File: src/rtl/nmea_pkg.sv
// Shared NMEA constants: ASCII characters, RMC header, sentence layout and
// the generator FSM state type. Also used by the RMC receive/parse block.
package nmea_pkg;

    // ASCII characters used in the sentence framing
    localparam logic [7:0] CH_DOLLAR = 8'h24;
    localparam logic [7:0] CH_COMMA  = 8'h2C;
    localparam logic [7:0] CH_STAR   = 8'h2A;
    localparam logic [7:0] CH_CR     = 8'h0D;
    localparam logic [7:0] CH_LF     = 8'h0A;
    localparam logic [7:0] CH_A      = 8'h41;
    localparam logic [7:0] CH_V      = 8'h56;
    localparam logic [7:0] CH_ZERO   = 8'h30;

    // Talker + sentence id, first character in the top byte
    localparam logic [39:0] RMC_HDR = "GPRMC";

    // Sentence lengths in bytes, with and without the CR LF trailer
    localparam int unsigned SENT_LEN_CRLF   = 20;
    localparam int unsigned SENT_LEN_NOCRLF = 18;

    // Byte positions inside "$GPRMC,hhmmss,S*HH\r\n"
    localparam logic [4:0] IDX_SOF     = 5'd0;
    localparam logic [4:0] IDX_HDR     = 5'd1;
    localparam logic [4:0] IDX_COMMA_T = 5'd6;
    localparam logic [4:0] IDX_TIME    = 5'd7;
    localparam logic [4:0] IDX_COMMA_S = 5'd13;
    localparam logic [4:0] IDX_STATUS  = 5'd14;
    localparam logic [4:0] IDX_STAR    = 5'd15;
    localparam logic [4:0] IDX_CS_HI   = 5'd16;
    localparam logic [4:0] IDX_CS_LO   = 5'd17;
    localparam logic [4:0] IDX_CR      = 5'd18;
    localparam logic [4:0] IDX_LF      = 5'd19;

    typedef enum logic [1:0] {
        ST_IDLE,
        ST_LATCH,
        ST_SEND,
        ST_DONE
    } rmc_state_t;

endpackage

File: src/rtl/nmea_bin2ascii.sv
// 6-bit binary value (0..63) to two ASCII decimal digits, purely combinational.
module nmea_bin2ascii
    import nmea_pkg::*;
(
    input  logic [5:0] value,
    output logic [7:0] tens,
    output logic [7:0] ones
);

    logic [2:0] tens_bin;
    logic [5:0] rem;

    // Divide by ten with a compare ladder; the range never exceeds 63
    always_comb begin
        tens_bin = '0;
        rem      = value;
        if (value >= 6'd60) begin
            tens_bin = 3'd6;
            rem      = value - 6'd60;
        end else if (value >= 6'd50) begin
            tens_bin = 3'd5;
            rem      = value - 6'd50;
        end else if (value >= 6'd40) begin
            tens_bin = 3'd4;
            rem      = value - 6'd40;
        end else if (value >= 6'd30) begin
            tens_bin = 3'd3;
            rem      = value - 6'd30;
        end else if (value >= 6'd20) begin
            tens_bin = 3'd2;
            rem      = value - 6'd20;
        end else if (value >= 6'd10) begin
            tens_bin = 3'd1;
            rem      = value - 6'd10;
        end
    end

    assign tens = CH_ZERO + {5'd0, tens_bin};
    assign ones = CH_ZERO + {2'd0, rem};

endmodule

File: src/rtl/nmea_rmc_gen.sv
// NMEA $GPRMC time sentence generator: "$GPRMC,hhmmss,S*HH\r\n", streamed one
// byte per valid/ready handshake. Output bytes and status are registered.
module nmea_rmc_gen
    import nmea_pkg::*;
#(
    parameter int CHECK_RANGE = 1,
    parameter int EMIT_CRLF   = 1
) (
    input  logic       clk,
    input  logic       rst_n,
    input  logic       start,
    input  logic [4:0] hr,
    input  logic [5:0] min,
    input  logic [5:0] sec,
    input  logic       fix_ok,
    output logic [7:0] tx_data,
    output logic       tx_valid,
    input  logic       tx_ready,
    output logic       busy,
    output logic       done
);

    localparam logic [4:0] LAST_IDX = (EMIT_CRLF != 0) ? 5'(SENT_LEN_CRLF - 1)
                                                       : 5'(SENT_LEN_NOCRLF - 1);

    rmc_state_t state;

    logic [4:0] hold_hr;
    logic [5:0] hold_min;
    logic [5:0] hold_sec;
    logic       hold_fix;

    logic [7:0] hr_t, hr_o, min_t, min_o, sec_t, sec_o;
    logic [7:0] hr_tens, hr_ones, min_tens, min_ones, sec_tens, sec_ones;
    logic [7:0] status_ch;
    logic [7:0] status_nxt;
    logic [7:0] cs;
    logic [4:0] idx;
    logic [4:0] idx_nxt;
    logic [7:0] next_byte;
    logic       in_range;

    function automatic logic [7:0] hex_ascii(input logic [3:0] nib);
        hex_ascii = (nib < 4'd10) ? (CH_ZERO + {4'd0, nib}) : (8'h37 + {4'd0, nib});
    endfunction

    nmea_bin2ascii u_hr  (.value({1'b0, hold_hr}), .tens(hr_tens),  .ones(hr_ones));
    nmea_bin2ascii u_min (.value(hold_min),        .tens(min_tens), .ones(min_ones));
    nmea_bin2ascii u_sec (.value(hold_sec),        .tens(sec_tens), .ones(sec_ones));

    // Status character: fix flag, optionally vetoed by an out-of-range time
    always_comb begin
        in_range   = (hold_hr <= 5'd23) && (hold_min <= 6'd59) && (hold_sec <= 6'd59);
        status_nxt = (hold_fix && (in_range || (CHECK_RANGE == 0))) ? CH_A : CH_V;
    end

    // Byte to present after the current one is accepted; checksum nibbles
    // read the register, which is final once the status byte has gone out
    always_comb begin
        idx_nxt   = idx + 5'd1;
        next_byte = '0;
        case (idx_nxt)
            IDX_HDR:            next_byte = RMC_HDR[39:32];
            IDX_HDR + 5'd1:     next_byte = RMC_HDR[31:24];
            IDX_HDR + 5'd2:     next_byte = RMC_HDR[23:16];
            IDX_HDR + 5'd3:     next_byte = RMC_HDR[15:8];
            IDX_HDR + 5'd4:     next_byte = RMC_HDR[7:0];
            IDX_COMMA_T:        next_byte = CH_COMMA;
            IDX_TIME:           next_byte = hr_t;
            IDX_TIME + 5'd1:    next_byte = hr_o;
            IDX_TIME + 5'd2:    next_byte = min_t;
            IDX_TIME + 5'd3:    next_byte = min_o;
            IDX_TIME + 5'd4:    next_byte = sec_t;
            IDX_TIME + 5'd5:    next_byte = sec_o;
            IDX_COMMA_S:        next_byte = CH_COMMA;
            IDX_STATUS:         next_byte = status_ch;
            IDX_STAR:           next_byte = CH_STAR;
            IDX_CS_HI:          next_byte = hex_ascii(cs[7:4]);
            IDX_CS_LO:          next_byte = hex_ascii(cs[3:0]);
            IDX_CR:             next_byte = CH_CR;
            IDX_LF:             next_byte = CH_LF;
            default:            next_byte = '0;
        endcase
    end

    // Sentence FSM with registered stream outputs and running XOR checksum
    always_ff @(posedge clk or negedge rst_n) begin
        if (!rst_n) begin
            state     <= ST_IDLE;
            hold_hr   <= '0;
            hold_min  <= '0;
            hold_sec  <= '0;
            hold_fix  <= 1'b0;
            hr_t      <= '0;
            hr_o      <= '0;
            min_t     <= '0;
            min_o     <= '0;
            sec_t     <= '0;
            sec_o     <= '0;
            status_ch <= '0;
            cs        <= '0;
            idx       <= '0;
            tx_data   <= '0;
            tx_valid  <= 1'b0;
            busy      <= 1'b0;
            done      <= 1'b0;
        end else begin
            case (state)
                ST_IDLE: begin
                    done <= 1'b0;
                    if (start) begin
                        hold_hr  <= hr;
                        hold_min <= min;
                        hold_sec <= sec;
                        hold_fix <= fix_ok;
                        busy     <= 1'b1;
                        state    <= ST_LATCH;
                    end
                end
                ST_LATCH: begin
                    hr_t      <= hr_tens;
                    hr_o      <= hr_ones;
                    min_t     <= min_tens;
                    min_o     <= min_ones;
                    sec_t     <= sec_tens;
                    sec_o     <= sec_ones;
                    status_ch <= status_nxt;
                    cs        <= '0;
                    idx       <= IDX_SOF;
                    tx_data   <= CH_DOLLAR;
                    tx_valid  <= 1'b1;
                    state     <= ST_SEND;
                end
                ST_SEND: begin
                    if (tx_valid && tx_ready) begin
                        if ((idx >= IDX_HDR) && (idx <= IDX_STATUS)) begin
                            cs <= cs ^ tx_data;
                        end
                        if (idx == LAST_IDX) begin
                            tx_valid <= 1'b0;
                            tx_data  <= '0;
                            busy     <= 1'b0;
                            done     <= 1'b1;
                            state    <= ST_DONE;
                        end else begin
                            idx     <= idx_nxt;
                            tx_data <= next_byte;
                        end
                    end
                end
                ST_DONE: begin
                    done  <= 1'b0;
                    state <= ST_IDLE;
                end
                default: begin
                    state <= ST_IDLE;
                end
            endcase
        end
    end

endmodule

File: config.mk
export PLATFORM = ihp-sg13g2
export DESIGN_NAME = nmea_rmc_gen
export DESIGN_NICKNAME = d
export VERILOG_FILES = /design/src/rtl/nmea_pkg.sv /design/src/rtl/nmea_bin2ascii.sv /design/src/rtl/nmea_rmc_gen.sv
export SDC_FILE = /design/constraint.sdc
export NUM_CORES = 1
export LEC_CHECK = 0
export BUFFER_PORTS_ARGS = -buffer_cell sg13g2_buf_2
export CORE_UTILIZATION = 28
export DETAILED_ROUTE_END_ITERATION = 16
export PLACE_DENSITY = 0.5
export SLEW_MARGIN = 40
export SYNTH_ARGS = -nofsm -noshare
export SYNTH_HDL_FRONTEND = slang
export SYNTH_HIERARCHICAL = 1
export SYNTH_SLANG_ARGS = --single-unit
File: constraint.sdc
create_clock -name clk -period 1 [get_ports clk]
set_input_delay 0.15 -clock clk [delete_from_list [all_inputs] [get_ports clk]]
set_output_delay 0.15 -clock clk [all_outputs]
set_load 0.05 [all_outputs]
==> results <==
- The flow ran to the end, but the final reports show violations.
- The final reports fail on fanout limit, setup timing.
- The total congestion overflow after global routing is 0.
- After detailed routing, the wire length on Metal2 is 10,800 um.
- The synthesized netlist devotes between 2 and 3% of its cell area to XOR and XNOR gates.
- The number of primary I/O pins is 33.
- The average size of a mapped cell is roughly 17 um^2.
- Yosys printed 6 warnings.
- The number of antenna cells inserted is 0.
- The die outline width is around 230 um.
- The placed wire-length estimate after detailed placement is approximately 16,000 um.
- The area enclosed by the die boundary is 0.0527 mm^2.
- The global-route wire length before repair is ~33,000 um.
- The leakage component of the power is 1620 nW.
- The area of the mapped netlist is between 0.01 and 0.015 mm^2.
- The post-synthesis cell count is slightly above 600.
- The floorplan has 51 rows.
- Traced cell by cell, the critical path runs through buf_8, nand2b_2, nor4_2, buf_2, a22oi_1, and4_1, a22oi_1.
- On the critical path, the stage with the largest delay is an instance of dfrbpq_2.
- The per-cell routed wire length is between 20 and 30 um.
- Dividing the detail-routed via count by the number of cells gives 5.92.
- The worst setup path is of the flip-flop to flip-flop kind.
- The area of the core is ~0.037 mm^2.
- Tap insertion was completed with 0 tapcells.
- The fraction of synthesized area in multiplexers is between 10% and 20%.
- The number of antenna violations at the first check in global routing is 0.
- Summed over all nets, wire length on Metal3 after detailed routing comes to roughly 9700 um.
- The kind of end point of the critical path is a flip-flop.
- The maximum frequency from static timing analysis is between 0.8 and 0.9 GHz.
- The area added between synthesis and finish is 21.3%.
- After detailed routing, the total wire length is between 20,000 and 25,000 um.
- In the synthesized netlist, the cells that appear most often are 95 x dfrbpq_1, 69 x mux2_1, 37 x o21ai_1.
- The type of element launching the critical path is a flip-flop.
- The cell type with the largest total area after synthesis is dfrbpq_1.
- Across all hold checks on the routed design, the worst slack comes to between 0.03 and 0.04 ns.
- The data required time at the worst endpoint is 1.18 ns.
- The final design instance area without fill is roughly 0.013 mm^2.
- STA puts the critical path data arrival time at 1.32 ns.
- The fraction of the mapped netlist area in compound gates is between 10% and 20%.
- The multi-input combinational cell area is between 0.004 and 0.005 mm^2.
- For the worst-skew pair, the clock arrives at the later sink with an insertion delay of 0.31 ns.
- Global routing used under 10% of the available tracks across all layers.
- The maximum clock path buffer count is 2.
- The remaining design rule violation count is 0.
- The number of fillers in the final layout is approximately 2,400.
- In this run the biggest area consumer among cell types represents approximately 44% of the synthesized area.
- The number of buffer and inverter instances along the worst setup path is 2.
- The clock tree synthesis step divided the H-tree into 4 levels.
- By area the synthesized netlist is led by dfrbpq_1 44%, mux2_1 12%, a22oi_1 3.7%, buf_16 3.4%, o21ai_1 3.2%.
- The final number of setup-violating endpoints is 25.
- The initial utilization of the core area, before any placement, comes to roughly 28%.
- The post-route clock skew is 0.0165 ns.
- For this design the ratio of total power to cell area is ~1400 mW/mm^2.
- The proportion of synthesized chip area in sequential cells is ~44%.
- The clock edge transition at the registers on the reported setup and hold paths is 0.03 ns.
- On the worst path, the slowest cell contributes a delay of 0.23 ns.
- At the pin with the least slew margin, the transition time is between 0.2 and 0.25 ns.
- The max capacitance violation total is 0.
- The vertical extent of the die is 229 um.
- Clock tree synthesis found a total of 95 sinks.
- Entering global routing, the biggest net connects 17 pins.
- IR analysis of the VDD net gives a maximum drop of 16.2 mV.
- The worst path setup slack after routing is -0.140 ns.
- The largest family of logic cells by synthesized area is simple AND/OR/NAND/NOR gates.
- Of the total synthesized cell area, the portion taken by AND, OR, NAND and NOR gates is between 10% and 20%.
- The maximum fanout count along the critical path is 6.
- The count of port buffers added during placement is 32.
- Wire segments on Metal4 add up to 451 um in the final route.
- In the final layout, flip-flops and latches occupy approximately 0.0047 mm^2.
- The routed design could run at a clock period as short as 1.14 ns.
- Setup repair after global routing could not meet its margin everywhere.
- Once detail routing completed, the nets flagged for antenna violations numbered 0.
- The root buffer cell chosen for the clock tree is buf_8.
- The fraction of final layout cells with drive strength greater than 1 is 22.1%.
- The number of pins exceeding their max-slew limit in the final report was 0.
- The worst max-slew margin expressed relative to the limit is between 90% and 100%.
- The placed standard-cell area is between 0.01 and 0.015 mm^2.
- In this design, the critical path's most frequently occurring cell is a22oi_1.
- The worst min-delay path class is input port to flip-flop.
- The final worst-path cycle share is 114%.
- The total via count in the routed design is ~4,700.
- Synthesis instantiated 39 different standard cells from the library.
- The violation count after the first detailed-routing iteration is ~220.
- The iteration count of the initial detailed-routing pass is 4.
- Buffers inserted during clock tree synthesis total 17.
- The most instantiated flip-flop cell in the synthesis netlist is dfrbpq_1.
- Among all cell types in the netlist, the one instantiated most often is dfrbpq_1.
- The max-fanout violation count is 1.
- The number of global-route vias before repair is around 5,000.
- The critical path's top delay family is simple AND/OR/NAND/NOR gates.
- The number of failing hold endpoints at the final stage came to 0.
- The synthesized design contains 95 register bits.
- The CTS tree is built.
- The placer congestion estimate is approximately 0.48.
- The number of nets in the layout is around 810.
-- report_power, final --
group          internal (mW)  switching, mW
clock                   2.54           1.18
sequential              7.46          0.993
combinational           3.43           2.80
total                   13.4           4.98
-- cell families (layout without fill, tap and decap cells) --
family / after synthesis / after routing
buffers and inverters: 92 / 260
DFF: 95 / 95
other: 7 / 30
and+or+nand+nor: 203 / 203
muxes: 72 / 72
AOI/OAI and AO/OA: 116 / 116
xor gates and xnor gates: 21 / 21
-- cell usage in the layout, fill, tap and decap left out, drive strengths merged --
master         n
buf          238
dfrbpq        95
mux2          72
nor2b         38
o21ai         37
a22oi         36
nor2          36
nand2         29
a21oi         26
inv           20
nand3         20
tielo         18
nand2b        18
nor3          15
and2          14
a221oi        12
tiehi         12
xor2          11
xnor2         10
and4           9
nand3b         7
and3           6
a21o           5
or2            4
nand4          4
nor4           2
dlygate4sd3    2
or3            1
-- layout make-up --
class                   count  share of cell area [%]
clock inverters             1                  0.0424
flip-flops and latches     95                    36.5
clock buffers              30                    6.57
inverters                  19                   0.805
repair buffers            210                    16.6
multi-input cells         412                    37.8
tie cells                  30                    1.70
-- layer usage --
layer / track usage, % / vias to the layer above / part of all wire [%]
Metal1: - / 2510 / -
Metal2: 12.6 / 2131 / 52
Metal3: 9.19 / 77 / 46
Metal4: 0 / 0 / 2.2
Metal5: 0 / - / 0
-- sequential cells by signal (all words and copies together), names as in the netlist --
name       cells
busy           1
cs             8
done           1
hold_fix       1
hold_hr        5
hold_min       6
hold_sec       6
hr_o           8
hr_t           8
idx            5
min_o          8
min_t          8
sec_o          8
sec_t          8
state          2
status_ch      3
tx_data        8
tx_valid       1
-- stage by stage --
stage / instances / power (mW) / setup TNS (ns) / utilization (%) / worst slack, ns
CTS: 781 / 18.3 / -1.82 / 33.6 / -0.135
global placement: 734 / 14.2 / -3.63 / 30.6 / -0.239
finish: 797 / 18.4 / -2.13 / 34.3 / -0.140
detailed placement: 734 / 14.3 / -4.53 / 30.6 / -0.218
floorplan: 629 / 12.9 / -0.0412 / - / -0.0219
global route: 797 / 19.4 / -4.19 / 34.3 / -0.216
-- worst paths after layout --
check	start	to	slack, ns	cells past startpoint
setup / recovery	idx[0]	tx_data[3]	-0.14	7
hold / removal	fix_ok	hold_fix	0.04	2
setup reg to reg	idx[0]	tx_data[3]	-0.14	7
hold reg to reg	done	done	0.29	2
max in group asynchronous	rst_n	hr_o[6]	0.47	3
min in group asynchronous	rst_n	sec_o[6]	0.20	2
-- repair_timing --
item / in CTS / in global routing
endpoints found under the hold margin: 0 / 2
hold buffers: 0 / 2
setup endpoints to repair: 41 / 74
gates resized for setup: 25 / 30
pin swaps: 22 / 20
setup buffers: 16 / 15
(Power assumes the default switching activity.)
